This design was run with a modified .lib file in place of the original IHP SG13G2 PDK's. Gate delays, capacitances and power were changed (see the excerpt below), so these are not the results of the original IHP SG13G2. The PDK's .lef, .gds and wire RC files are unchanged.

$ cat src/rtl/mod_ctrl_pkg.sv
// rtl/mod_ctrl_pkg.sv - shared types and constants for the modulus counter controller
package mod_ctrl_pkg;

    typedef enum logic [1:0] {
        IDLE = 2'd0,
        RUN  = 2'd1,
        HOLD = 2'd2,
        DONE = 2'd3
    } state_t;

    localparam int MIN_MOD = 2;
    localparam int WRAP_W  = 8;

endpackage

$ cat src/rtl/mod_n_count_core.sv
// rtl/mod_n_count_core.sv - WIDTH-bit up-counter that wraps to zero at mod-1
module mod_n_count_core #(
    parameter int WIDTH = 4
) (
    input  logic             clk,
    input  logic             clr,
    input  logic             en,
    input  logic             sync_clear,
    input  logic [WIDTH-1:0] mod,
    output logic [WIDTH-1:0] count,
    output logic             at_max
);

    assign at_max = (count == mod - WIDTH'(1));

    always_ff @(posedge clk or negedge clr) begin
        if (!clr) begin
            count <= '0;
        end else if (sync_clear) begin
            count <= '0;
        end else if (en) begin
            count <= at_max ? '0 : count + WIDTH'(1);
        end
    end

endmodule

$ cat src/rtl/mod_counter_ctrl.sv
// rtl/mod_counter_ctrl.sv - start/stop/pause controller around a programmable-modulus counter
// Optional MOD_CTRL_WRAPCNT_EN adds a saturating wrap_cnt output.
module mod_counter_ctrl
    import mod_ctrl_pkg::*;
#(
    parameter int WIDTH       = 4,
    parameter int DEFAULT_MOD = 13
) (
    input  logic             clk,
    input  logic             clr,
    input  logic             cfg_valid,
    output logic             cfg_ready,
    input  logic [WIDTH-1:0] cfg_mod,
    input  logic             cfg_oneshot,
    input  logic             start,
    input  logic             stop,
    output logic [WIDTH-1:0] count,
    output logic             tc,
    output logic             busy,
    output logic             done,
    output logic             err
`ifdef MOD_CTRL_WRAPCNT_EN
    ,
    output logic [WRAP_W-1:0] wrap_cnt
`endif
);

    state_t           state;
    logic [WIDTH-1:0] mod_q;
    logic             oneshot_q;
    logic             at_max;
    logic             cfg_hs;
    logic             cfg_ok;
    logic             run_start;
    logic             en;
    logic             sync_clear;

    assign cfg_ready = (state == IDLE) || (state == DONE);
    assign busy      = (state == RUN) || (state == HOLD);
    assign tc        = (state == RUN) && at_max;
    assign cfg_hs    = cfg_valid && cfg_ready;
    assign cfg_ok    = (cfg_mod >= WIDTH'(MIN_MOD));

    // stop has priority over start in every state
    always_comb begin
        run_start  = 1'b0;
        en         = 1'b0;
        sync_clear = 1'b0;
        case (state)
            IDLE, DONE: run_start = start && !stop;
            RUN:        en        = !stop;
            HOLD:       sync_clear = stop;
            default:    ;
        endcase
        if (run_start) begin
            sync_clear = 1'b1;
        end
    end

    mod_n_count_core #(
        .WIDTH(WIDTH)
    ) u_core (
        .clk       (clk),
        .clr       (clr),
        .en        (en),
        .sync_clear(sync_clear),
        .mod       (mod_q),
        .count     (count),
        .at_max    (at_max)
    );

    always_ff @(posedge clk or negedge clr) begin
        if (!clr) begin
            state     <= IDLE;
            mod_q     <= WIDTH'(DEFAULT_MOD);
            oneshot_q <= 1'b0;
            done      <= 1'b0;
            err       <= 1'b0;
        end else begin
            // a same-cycle start sees the new modulus since the counter restarts from zero
            if (cfg_hs) begin
                if (cfg_ok) begin
                    mod_q     <= cfg_mod;
                    oneshot_q <= cfg_oneshot;
                    err       <= 1'b0;
                end else begin
                    err <= 1'b1;
                end
            end
            case (state)
                IDLE, DONE: begin
                    if (run_start) begin
                        state <= RUN;
                        done  <= 1'b0;
                    end
                end
                RUN: begin
                    if (stop) begin
                        state <= HOLD;
                    end else if (at_max && oneshot_q) begin
                        state <= DONE;
                        done  <= 1'b1;
                    end
                end
                HOLD: begin
                    if (stop) begin
                        state <= IDLE;
                    end else if (start) begin
                        state <= RUN;
                    end
                end
                default: state <= IDLE;
            endcase
        end
    end

`ifdef MOD_CTRL_WRAPCNT_EN
    always_ff @(posedge clk or negedge clr) begin
        if (!clr) begin
            wrap_cnt <= '0;
        end else if (run_start) begin
            wrap_cnt <= '0;
        end else if (tc && (wrap_cnt != '1)) begin
            wrap_cnt <= wrap_cnt + WRAP_W'(1);
        end
    end
`endif

endmodule
$ cat config.mk
export PLATFORM = ihp-sg13g2
export DESIGN_NAME = mod_counter_ctrl
export DESIGN_NICKNAME = d
export VERILOG_FILES = /design/src/rtl/mod_ctrl_pkg.sv /design/src/rtl/mod_n_count_core.sv /design/src/rtl/mod_counter_ctrl.sv
export SDC_FILE = /design/constraint.sdc
export NUM_CORES = 1
export LEC_CHECK = 0
export BUFFER_PORTS_ARGS = -buffer_cell sg13g2_buf_2
export CAP_MARGIN = 15
export CORE_AREA = 24 24 87 90
export CTS_CLUSTER_SIZE = 4
export DETAILED_ROUTE_END_ITERATION = 6
export DIE_AREA = 0 0 111 114
export GPL_TIMING_DRIVEN = 0
export LIB_FILES = /design/modified/sg13g2_stdcell_typ_1p20V_25C.lib
export PLACE_DENSITY_LB_ADDON = 0.12
export SLEW_MARGIN = 20
export SYNTH_ARGS = -nofsm -noshare
export SYNTH_HDL_FRONTEND = slang
export SYNTH_SLANG_ARGS = --single-unit
$ cat constraint.sdc
create_clock -name clk -period 4.15 [get_ports clk]
set_input_delay 0.83 -clock clk [delete_from_list [all_inputs] [get_ports clk]]
set_output_delay 0.83 -clock clk [all_outputs]
set_load 0.02 [all_outputs]
$ cat ihp-sg13g2_excerpts/config.mk
# From ihp-sg13g2/config.mk (excerpt)
# The design's config.mk overrides what is set with ?=.
export DONT_USE_CELLS += \
sg13g2_lgcp_1 \
sg13g2_sighold \
sg13g2_slgcp_1 \
sg13g2_dfrbp_2
export IO_PLACER_V ?= Metal2
export IO_PLACER_H ?= Metal3
export MIN_ROUTING_LAYER    ?= Metal2
export MAX_ROUTING_LAYER    ?= Metal5
$ cat ihp-sg13g2_excerpts/tech.lef
# From ihp-sg13g2/lef/sg13g2_tech.lef (excerpt)
LAYER Metal2
  TYPE ROUTING ;
  DIRECTION VERTICAL ;
  PITCH 0.48 ;
  WIDTH 0.20 ;
END Metal2
LAYER Metal3
  TYPE ROUTING ;
  DIRECTION HORIZONTAL ;
  PITCH 0.42 ;
  WIDTH 0.20 ;
END Metal3
LAYER Metal4
  TYPE ROUTING ;
  DIRECTION VERTICAL ;
  PITCH 0.48 ;
  WIDTH 0.20 ;
END Metal4
LAYER Metal5
  TYPE ROUTING ;
  DIRECTION HORIZONTAL ;
  PITCH 0.42 ;
  WIDTH 0.20 ;
END Metal5
# From ihp-sg13g2/lef/sg13g2_stdcell.lef (excerpt)
SITE CoreSite
  CLASS CORE ;
  SIZE 0.48 BY 3.78 ;
END CoreSite
$ cat ihp-sg13g2_excerpts/setRC.tcl
# From ihp-sg13g2/setRC.tcl (excerpt)
# kohm/um and pF/um, for estimates until the routed wires are extracted.
set_layer_rc -layer Metal2 -resistance 2.53519E-03 -capacitance 1.69121E-04
set_layer_rc -layer Metal3 -resistance 1.54329E-03 -capacitance 1.82832E-04
set_layer_rc -layer Metal4 -resistance 6.31424E-04 -capacitance 1.66454E-04
set_layer_rc -layer Metal5 -resistance 6.84051E-04 -capacitance 8.57431E-05
set_wire_rc -signal -resistance 2.07259E-03 -capacitance 1.73072E-04
set_wire_rc -clock -resistance 2.48603E-03 -capacitance 1.44812E-04
$ cat ihp-sg13g2_excerpts/modified/cells.lib
/* modified .lib (not the original values) */
/* Excerpt of the modified library that the flow read. Cells: for some kinds of gate, the type with
   the most total area after synthesis. It also covers part of the worst setup path after layout.
   Some of that path's arcs have their delay table, with only the index points near the path's slews
   and loads. Where several tables fit an arc's edges, the slowest sets its delay; tables that set
   no delay on this path are left out. The other tables are samples, cut to their first index
   points. Other cells, attributes and tables are omitted. */
/* /design/modified/sg13g2_stdcell_typ_1p20V_25C.lib (modified) */
library (sg13g2_stdcell_typ_1p20V_25C) {
  delay_model : table_lookup;
  capacitive_load_unit (1,pf);
  leakage_power_unit : "1pW";
  time_unit : "1ns";
  voltage_unit : "1V";
  input_threshold_pct_fall : 50;
  input_threshold_pct_rise : 50;
  nom_voltage : 1.2;
  output_threshold_pct_fall : 50;
  output_threshold_pct_rise : 50;
  slew_lower_threshold_pct_fall : 20;
  slew_lower_threshold_pct_rise : 20;
  slew_upper_threshold_pct_fall : 80;
  slew_upper_threshold_pct_rise : 80;
  power_lut_template (POWER_7x7ds1) {
    variable_1 : input_transition_time;
    variable_2 : total_output_net_capacitance;
  }
  lu_table_template (TIMING_DELAY_7x7ds1) {
    variable_1 : input_net_transition;
    variable_2 : total_output_net_capacitance;
  }
  power_lut_template (passive_POWER_7x1ds1) {
    variable_1 : input_transition_time;
  }
  cell (sg13g2_a221oi_1) {
    area : 14.5152;
    pin (Y) {
      direction : "output";
      function : "!((A1*A2)+(B1*B2)+C1)";
      timing () {
        related_pin : "C1";
        timing_sense : negative_unate;
        timing_type : combinational;
        when : "(A1 * !A2 * !B1 * !B2)";
        cell_fall (TIMING_DELAY_7x7ds1) {
          index_1 ("0.174, 0.3294");
          index_2 ("0.001, 0.0234, 0.039");
          values ( \
            "0.0721512, 0.17885, 0.228398", \
            "0.0922394, 0.238663, 0.301786" \
          );
        }
      }
    }
    pin (A1) {
      direction : "input";
      capacitance : 0.00409384;
    }
    pin (A2) {
      direction : "input";
      capacitance : 0.00414341;
    }
    pin (B1) {
      direction : "input";
      capacitance : 0.00403585;
    }
    pin (B2) {
      direction : "input";
      capacitance : 0.00416841;
    }
    pin (C1) {
      direction : "input";
      capacitance : 0.00394114;
    }
  }
  cell (sg13g2_a22oi_1) {
    area : 10.8486;
    cell_leakage_power : 112.481;
    pin (Y) {
      direction : "output";
      function : "!((A1*A2)+(B1*B2))";
    }
    pin (A1) {
      direction : "input";
      capacitance : 0.00428298;
    }
    pin (A2) {
      direction : "input";
      capacitance : 0.00427205;
    }
    pin (B1) {
      direction : "input";
      capacitance : 0.00419226;
    }
    pin (B2) {
      direction : "input";
      capacitance : 0.00416124;
    }
  }
  cell (sg13g2_and3_1) {
    area : 12.7008;
    cell_leakage_power : 86.5306;
    pin (X) {
      direction : "output";
      function : "(A*B*C)";
      timing () {
        related_pin : "A";
        timing_sense : positive_unate;
        timing_type : combinational;
        cell_rise (TIMING_DELAY_7x7ds1) {
          index_1 ("0.0186, 0.0966, 0.174");
          index_2 ("0.001, 0.0234");
          values ( \
            "0.151033, 0.278053", \
            "0.204456, 0.332334", \
            "0.243346, 0.373803" \
          );
        }
      }
    }
    pin (A) {
      direction : "input";
      capacitance : 0.00339786;
    }
    pin (B) {
      direction : "input";
      capacitance : 0.00336931;
    }
    pin (C) {
      direction : "input";
      capacitance : 0.00338012;
    }
  }
  cell (sg13g2_buf_2) {
    area : 9.072;
    pin (X) {
      direction : "output";
      function : "A";
      timing () {
        related_pin : "A";
        timing_sense : positive_unate;
        timing_type : combinational;
        cell_rise (TIMING_DELAY_7x7ds1) {
          index_1 ("0.0186, 0.0966");
          index_2 ("0.001, 0.0468");
          values ( \
            "0.0779349, 0.175421", \
            "0.129977, 0.228965" \
          );
        }
      }
    }
    pin (A) {
      direction : "input";
      capacitance : 0.00290738;
    }
  }
  cell (sg13g2_buf_8) {
    area : 23.5872;
    cell_leakage_power : 526.444;
    pin (X) {
      direction : "output";
      function : "A";
    }
    pin (A) {
      direction : "input";
      capacitance : 0.00950802;
    }
  }
  cell (sg13g2_dfrbpq_1) {
    area : 48.9888;
    cell_leakage_power : 387.992;
    pin (Q) {
      direction : "output";
      function : "IQ";
      timing () {
        related_pin : "CLK";
        timing_sense : non_unate;
        timing_type : rising_edge;
        cell_fall (TIMING_DELAY_7x7ds1) {
          index_1 ("0.0966, 0.174, 0.3294");
          index_2 ("0.001, 0.0234");
          values ( \
            "0.234111, 0.301161", \
            "0.264956, 0.331971", \
            "0.309524, 0.376563" \
          );
        }
      }
    }
    pin (CLK) {
      direction : "input";
      capacitance : 0.0026312;
      internal_power () {
        rise_power (passive_POWER_7x1ds1) {
          index_1 ("0.0186, 0.0966");
          values ( \
            "0.00706995, 0.00682272" \
          );
        }
      }
    }
    pin (D) {
      direction : "input";
      capacitance : 0.00134864;
    }
    pin (RESET_B) {
      direction : "input";
      capacitance : 0.00483233;
    }
    ff (IQ,IQN) {
      clear : "RESET_B'";
      clocked_on : "CLK";
      next_state : "D";
    }
  }
  cell (sg13g2_inv_1) {
    area : 5.4432;
    cell_leakage_power : 54.8128;
    pin (Y) {
      direction : "output";
      function : "!(A)";
      timing () {
        related_pin : "A";
        timing_sense : negative_unate;
        timing_type : combinational;
        cell_rise (TIMING_DELAY_7x7ds1) {
          index_1 ("0.0186, 0.0966, 0.174");
          index_2 ("0.001, 0.0234");
          values ( \
            "0.0331092, 0.136684", \
            "0.0641318, 0.20508", \
            "0.0796295, 0.259258" \
          );
        }
      }
    }
    pin (A) {
      direction : "input";
      capacitance : 0.00329757;
    }
  }
  cell (sg13g2_mux2_1) {
    area : 18.144;
    cell_leakage_power : 238.949;
    pin (X) {
      direction : "output";
      function : "(!S*A0)+(S*A1)";
      timing () {
        related_pin : "A0";
        timing_sense : positive_unate;
        timing_type : combinational;
        cell_rise (TIMING_DELAY_7x7ds1) {
          index_1 ("0.0186, 0.0966, 0.174");
          index_2 ("0.001, 0.0234, 0.039");
          values ( \
            "0.1112, 0.2106, 0.27308", \
            "0.161187, 0.261055, 0.32367", \
            "0.195202, 0.296327, 0.359144" \
          );
        }
      }
      internal_power () {
        related_pin : "S";
        rise_power (POWER_7x7ds1) {
          index_1 ("0.0186, 0.0966");
          index_2 ("0.001, 0.0234");
          values ( \
            "0.00508299, 0.00529613", \
            "0.00503184, 0.00523417" \
          );
        }
      }
    }
    pin (A0) {
      direction : "input";
      capacitance : 0.00283616;
    }
    pin (A1) {
      direction : "input";
      capacitance : 0.0029423;
    }
    pin (S) {
      direction : "input";
      capacitance : 0.00515132;
    }
  }
  cell (sg13g2_nand2_1) {
    area : 7.2576;
    cell_leakage_power : 95.0574;
    pin (Y) {
      direction : "output";
      function : "!(A*B)";
      timing () {
        related_pin : "A";
        timing_sense : negative_unate;
        timing_type : combinational;
        cell_rise (TIMING_DELAY_7x7ds1) {
          index_1 ("0.0186, 0.0966, 0.174");
          index_2 ("0.001, 0.0234, 0.039");
          values ( \
            "0.0236267, 0.0903347, 0.1353", \
            "0.0454538, 0.134694, 0.181263", \
            "0.0563465, 0.16984, 0.221971" \
          );
        }
      }
    }
    pin (A) {
      direction : "input";
      capacitance : 0.00279935;
    }
    pin (B) {
      direction : "input";
      capacitance : 0.00288878;
    }
  }
  cell (sg13g2_nor2_1) {
    area : 7.2576;
    cell_leakage_power : 51.4126;
    pin (Y) {
      direction : "output";
      function : "!(A+B)";
      timing () {
        related_pin : "B";
        timing_sense : negative_unate;
        timing_type : combinational;
        cell_rise (TIMING_DELAY_7x7ds1) {
          index_1 ("0.0186, 0.0966");
          index_2 ("0.001, 0.0234");
          values ( \
            "0.0556466, 0.263578", \
            "0.0915597, 0.319005" \
          );
        }
      }
    }
    pin (A) {
      direction : "input";
      capacitance : 0.00370963;
    }
    pin (B) {
      direction : "input";
      capacitance : 0.00356125;
    }
  }
  cell (sg13g2_nor4_1) {
    area : 10.8864;
    pin (Y) {
      direction : "output";
      function : "!(A+B+C+D)";
      timing () {
        related_pin : "C";
        timing_sense : negative_unate;
        timing_type : combinational;
        cell_rise (TIMING_DELAY_7x7ds1) {
          index_1 ("0.0966, 0.174, 0.3294");
          index_2 ("0.001, 0.0234");
          values ( \
            "0.190859, 0.612908", \
            "0.217519, 0.651343", \
            "0.256323, 0.728862" \
          );
        }
      }
    }
    pin (A) {
      direction : "input";
      capacitance : 0.00364383;
    }
    pin (B) {
      direction : "input";
      capacitance : 0.00366366;
    }
    pin (C) {
      direction : "input";
      capacitance : 0.00362624;
    }
    pin (D) {
      direction : "input";
      capacitance : 0.00345576;
    }
  }
  cell (sg13g2_o21ai_1) {
    area : 9.072;
    cell_leakage_power : 98.7792;
    pin (Y) {
      direction : "output";
      function : "!((A1+A2)*B1)";
      timing () {
        related_pin : "A1";
        timing_sense : negative_unate;
        timing_type : combinational;
        cell_rise (TIMING_DELAY_7x7ds1) {
          index_1 ("0.0186, 0.0966");
          index_2 ("0.001, 0.0234");
          values ( \
            "0.0975886, 0.326495", \
            "0.139209, 0.373807" \
          );
        }
      }
      internal_power () {
        related_pin : "B1";
        rise_power (POWER_7x7ds1) {
          index_1 ("0.0186, 0.0966");
          index_2 ("0.001, 0.0234");
          values ( \
            "0.00119104, 0.00155222", \
            "0.00108318, 0.00138622" \
          );
        }
      }
    }
    pin (A1) {
      direction : "input";
      capacitance : 0.0043493;
    }
    pin (A2) {
      direction : "input";
      capacitance : 0.00430937;
    }
    pin (B1) {
      direction : "input";
      capacitance : 0.00414042;
    }
  }
  cell (sg13g2_or2_1) {
    area : 9.072;
    cell_leakage_power : 73.5328;
    pin (X) {
      direction : "output";
      function : "(A+B)";
    }
    pin (A) {
      direction : "input";
      capacitance : 0.00293781;
    }
    pin (B) {
      direction : "input";
      capacitance : 0.00273357;
    }
  }
  cell (sg13g2_or2_2) {
    area : 10.8864;
    pin (X) {
      direction : "output";
      function : "(A+B)";
      timing () {
        related_pin : "B";
        timing_sense : positive_unate;
        timing_type : combinational;
        cell_fall (TIMING_DELAY_7x7ds1) {
          index_1 ("0.0966, 0.174");
          index_2 ("0.001, 0.0468");
          values ( \
            "0.15153, 0.231907", \
            "0.180045, 0.261866" \
          );
        }
      }
    }
    pin (A) {
      direction : "input";
      capacitance : 0.00292275;
    }
    pin (B) {
      direction : "input";
      capacitance : 0.00271752;
    }
  }
  cell (sg13g2_xnor2_1) {
    area : 14.5152;
    pin (Y) {
      direction : "output";
      function : "!(A^B)";
      timing () {
        related_pin : "B";
        timing_sense : positive_unate;
        timing_type : combinational;
        when : "A";
        cell_fall (TIMING_DELAY_7x7ds1) {
          index_1 ("0.0186, 0.0966, 0.174");
          index_2 ("0.001, 0.0234");
          values ( \
            "0.115104, 0.261104", \
            "0.166333, 0.316194", \
            "0.199597, 0.351309" \
          );
        }
      }
    }
    pin (A) {
      direction : "input";
      capacitance : 0.00579044;
    }
    pin (B) {
      direction : "input";
      capacitance : 0.00524096;
    }
  }
  cell (sg13g2_xor2_1) {
    area : 14.5152;
    cell_leakage_power : 125.676;
    pin (X) {
      direction : "output";
      function : "(A^B)";
    }
    pin (A) {
      direction : "input";
      capacitance : 0.00591763;
    }
    pin (B) {
      direction : "input";
      capacitance : 0.00528968;
    }
  }
}
(results with the modified .lib)
# Cells and area after synthesis, for the excerpt's cell types
[synth_cell_usage]
columns = ["cell_type", "n", "area_um2"]
rows = [
  ["dfrbpq_1", 13, 636.9],
  ["o21ai_1", 11, 99.8],
  ["mux2_1", 4, 72.6],
  ["xor2_1", 5, 72.6],
  ["nand2_1", 7, 50.8],
  ["nor2_1", 7, 50.8],
  ["buf_8", 2, 47.2],
  ["a22oi_1", 3, 32.5],
  ["xnor2_1", 2, 29.0],
  ["inv_1", 5, 27.2],
  ["or2_1", 2, 18.1],
  ["a221oi_1", 1, 14.5],
  ["and3_1", 1, 12.7],
  ["nor4_1", 1, 10.9],
  ["or2_2", 1, 10.9],
  ["types not in the excerpt (10)", 17, 159.7],
  ["all cells", 82, 1346.2],
]

# Cell delays on the worst setup path of the routed design
# With extracted wires. A load is pins plus wire; the timer also models wire resistance, so a delay can differ from the table's value at that load.
[layout_path_start]
path_type = "register to output"
launch_clk_at_ns = 0.2441
[layout_path_arcs]
columns = ["cell_type", "pins", "edge_in_out", "input_wire_delay_ns", "input_transition_ns", "fanout", "load_pF", "arc_delay_ns"]
rows = [
  ["dfrbpq_1", "CLK to Q", "rise to fall", 0.0000, 0.1008, 3, 0.0186, 0.2883],
  ["xnor2_1", "B to Y", "fall to fall", 0.0002, 0.0792, 3, 0.0136, 0.2385],
  ["nor4_1", "C to Y", "fall to rise", 0.0001, 0.1561, 1, 0.0059, 0.3056],
  ["a221oi_1", "C1 to Y", "rise to fall", 0.0001, 0.2609, 3, 0.0167, 0.1735],
  ["or2_2", "B to X", "fall to fall", 0.0002, 0.1690, 3, 0.0158, 0.2046],
  ["nor2_1", "B to Y", "fall to rise", 0.0001, 0.0544, 1, 0.0035, 0.0964],
  ["buf_2", "A to X", "rise to rise", 0.0000, 0.0855, 1, 0.0227, 0.1692],
]
[layout_path_end]
arrival_ns = 1.7215
required_time_ns = 3.3200
path_slack_ns = 1.5985

(results with the modified .lib)
==> impl_metrics.yaml <==
outcome:
  status: "finished clean"
clock_network:
  cts.reportedPaths.clkPinSlew_ns: 0.10
  cts.htree.levels: 1
  cts_tree: "done"
  ctsResizeCount: 0
  clk_latency_ns: 0.25
  cts_max_path_buffers: 2
  cts-root-buf: "buf_2"
  cts_hold_buf: 0
  cts_buffers: 3
  cts_setup_buffers: 0
  clock_sinks: 13
route:
  vias: 571
  via_per_inst: 5.34
  first_pass_iters: 3
  routed_wl_um: 2340
  drc_errors: 0
  wire_per_inst_um: 21.8
  postRouteAntennaNets: 0
  drt_iter0_drc: 26
pwr:
  leakagePower_uw: 0.120
  max-vdd-ir-drop_mv: 2.15
  powerDensity_nw_per_um2: 216
worst_setup_path:
  path_cells: "xnor2_1 -> nor4_1 -> a221oi_1 -> or2_2 -> nor2_1 -> buf_2"
  critPathLaunchType: "flop"
  slowest_stage: "nor4_1"
  path_class: "reg -> out"
  crit_family: "simple AND/OR/NAND/NOR gates"
  worstPathArrival_ns: 1.72
  cpPeakStageDelay_ns: 0.31
  worstPathRequired_ns: 3.32
  critPathBufInv: 1
  crit_path_end_kind: "primary output"
  path_max_fanout: 3
timing:
  hold_slack_ns: 0.397
  layout_min_cycle_time_ns: 2.55
  drv_slew: 0
  clock_skew_ns: 0.00572
  grt_setup_unrepaired: "no"
  max_freq_ghz: 0.392
  max_slew.worst_pin.slew_ns: 0.315
  fin_tns_setup_ns: 0
  drv_fanout: 0
  setup_violations: 0
  finalHoldViolCount: 0
  maxSlewHeadroom_pct: 87.4
  fin_crit_sh_pct: 61.5
  fin_ws_ns: 1.60
global_route:
  grt_pass1_vias: 604
  grt_pass1_wl_um: 3750
  grt_max_degree: 9
  grt.total_usage_pct: 2.79
  antenna_found_initial: 0
  overflow: 0
synth:
  postSynthCellCount: 82
  synth_cell_types: 25
  synth_seq_area_share_pct: 47.3
  ys_warn_count: 1
  yosys_register_bits: 13
  syn-num-nets: 92
  netlist_area_um2: 1350
  syn_area_per_cell_um2: 16.4
floorplan:
  io_pins: 19
  core-area_um2: 3800
  start_util_pct: 35.4
  die_y_um: 114
  nWellTaps: 0
  num_rows: 16
  fp.dieW_um: 111
  dieArea_um2: 12700
cells_and_area:
  area_growth_pct: 16.4
  drive_gt1_share_pct: 26.2
  fillers: 247
  antenna_cells: 0
  nNetsFinal: 118
placement:
  io_buffer_count: 18
  gp_congestion: 0.476
  hpwl_um: 1940
  dp_slack_ns: 1.92
worst_hold_path:
  hold_path_class: "reg -> reg"
run:
  maxCapViolations: 0
logic make-up after synthesis:
logic type      count (synthesis)  synth area share, %
simple gates                   34                 22.1
compound gates                 16                 11.6
flops                          13                 47.3
buf+inv                         8                 6.07
xor+xnor                        7                 7.55
mux                             4                 5.39
tightest hold or removal path, delay by kind of cell (launching register included):
| family | cells | cell delay [ns] |
|---|---|---|
| AOI/OAI and AO/OA | 1 | 0.06 |
| DFF | 1 | 0.26 |
| and+or+nand+nor | 1 | 0.04 |
synth_stat cells, drive strengths merged:
cell	instances	area, um^2
dfrbpq	13	637
o21ai	11	99.8
nand2	8	61.7
nor2	7	50.8
inv	6	34.5
xor2	5	72.6
mux2	4	72.6
nand2b	4	36.3
a22oi	3	32.5
nand3	3	27.2
nor2b	3	30.8
or2	3	29.0
buf	2	47.2
nor3	2	18.1
xnor2	2	29.0
a21oi	1	9.07
a221oi	1	14.5
and2	1	9.07
and3	1	12.7
nand4	1	10.9
nor4	1	10.9
through the flow:
stage                     cell area [um^2]  power [uW]  utilization [%]  std cells
after global placement                1510         298             39.7        100
after global routing                  1570         368             41.2        107
final                                 1570         338             41.2        107
after detailed placement              1530         302             40.3        103
after floorplan                       1350         260                -         82
after CTS                             1570         343             41.2        107
routing by layer:
layer / vias to the layer above / global-route usage, % / routed length (um)
Metal1: 339 / - / -
Metal2: 230 / 6.56 / 1180
Metal3: 2 / 4.83 / 1150
Metal4: 0 / 0 / 4
Metal5: - / 0 / 0
path summary, 6_finish.rpt:
check	depth (start not counted)	slack [ns]	end	from
worst min-delay path	2	0.40	mod_q[3]	mod_q[3]
worst min register to register	2	0.40	mod_q[3]	mod_q[3]
min in group asynchronous	2	1.04	mod_q[3]	clr
max in group asynchronous	2	2.95	u_core.count[0]	clr
worst max-delay path	6	1.60	tc	u_core.count[3]
worst max register to register	8	2.37	mod_q[1]	state[0]
sequential cells by signal, indices dropped and copies added, names as in the netlist:
name and flops:
mod_q 4, u_core.count 4, done 1, err 1, oneshot_q 1, state 2
cell type report:
type,count,area (um^2),share of cell area [%]
Buffer,2,47.2,3.01
Inverter,6,34.5,2.20
Timing Repair Buffer,21,185,11.8
Clock buffer,4,36.3,2.31
Multi-Input combinational cell,61,628,40.0
Sequential cell,13,637,40.6
where the power goes:
group          total [uW]  switching, uW  internal (uW)
Combinational         126           73.3           52.6
Clock                42.4           25.9           16.4
Sequential            170           27.9            142
Total                 338            127            211
cells in the final DEF (no fill, tap or decap):
master / instances
a221oi_1: 1
xor2_1: 5
mux2_1: 4
buf_8: 2
dfrbpq_1: 13
nor4_1: 1
and2_1: 1
nor2b_1: 2
o21ai_1: 11
xnor2_1: 2
inv_1: 5
a22oi_1: 3
or2_2: 1
buf_1: 3
nor3_1: 2
nor2_1: 7
nand3_1: 3
nand2_2: 1
nand4_1: 1
buf_2: 22
and3_1: 1
a21oi_1: 1
nor2b_2: 1
or2_1: 2
inv_2: 1
nand2_1: 7
nand2b_1: 4
(Power assumes the default switching activity.)
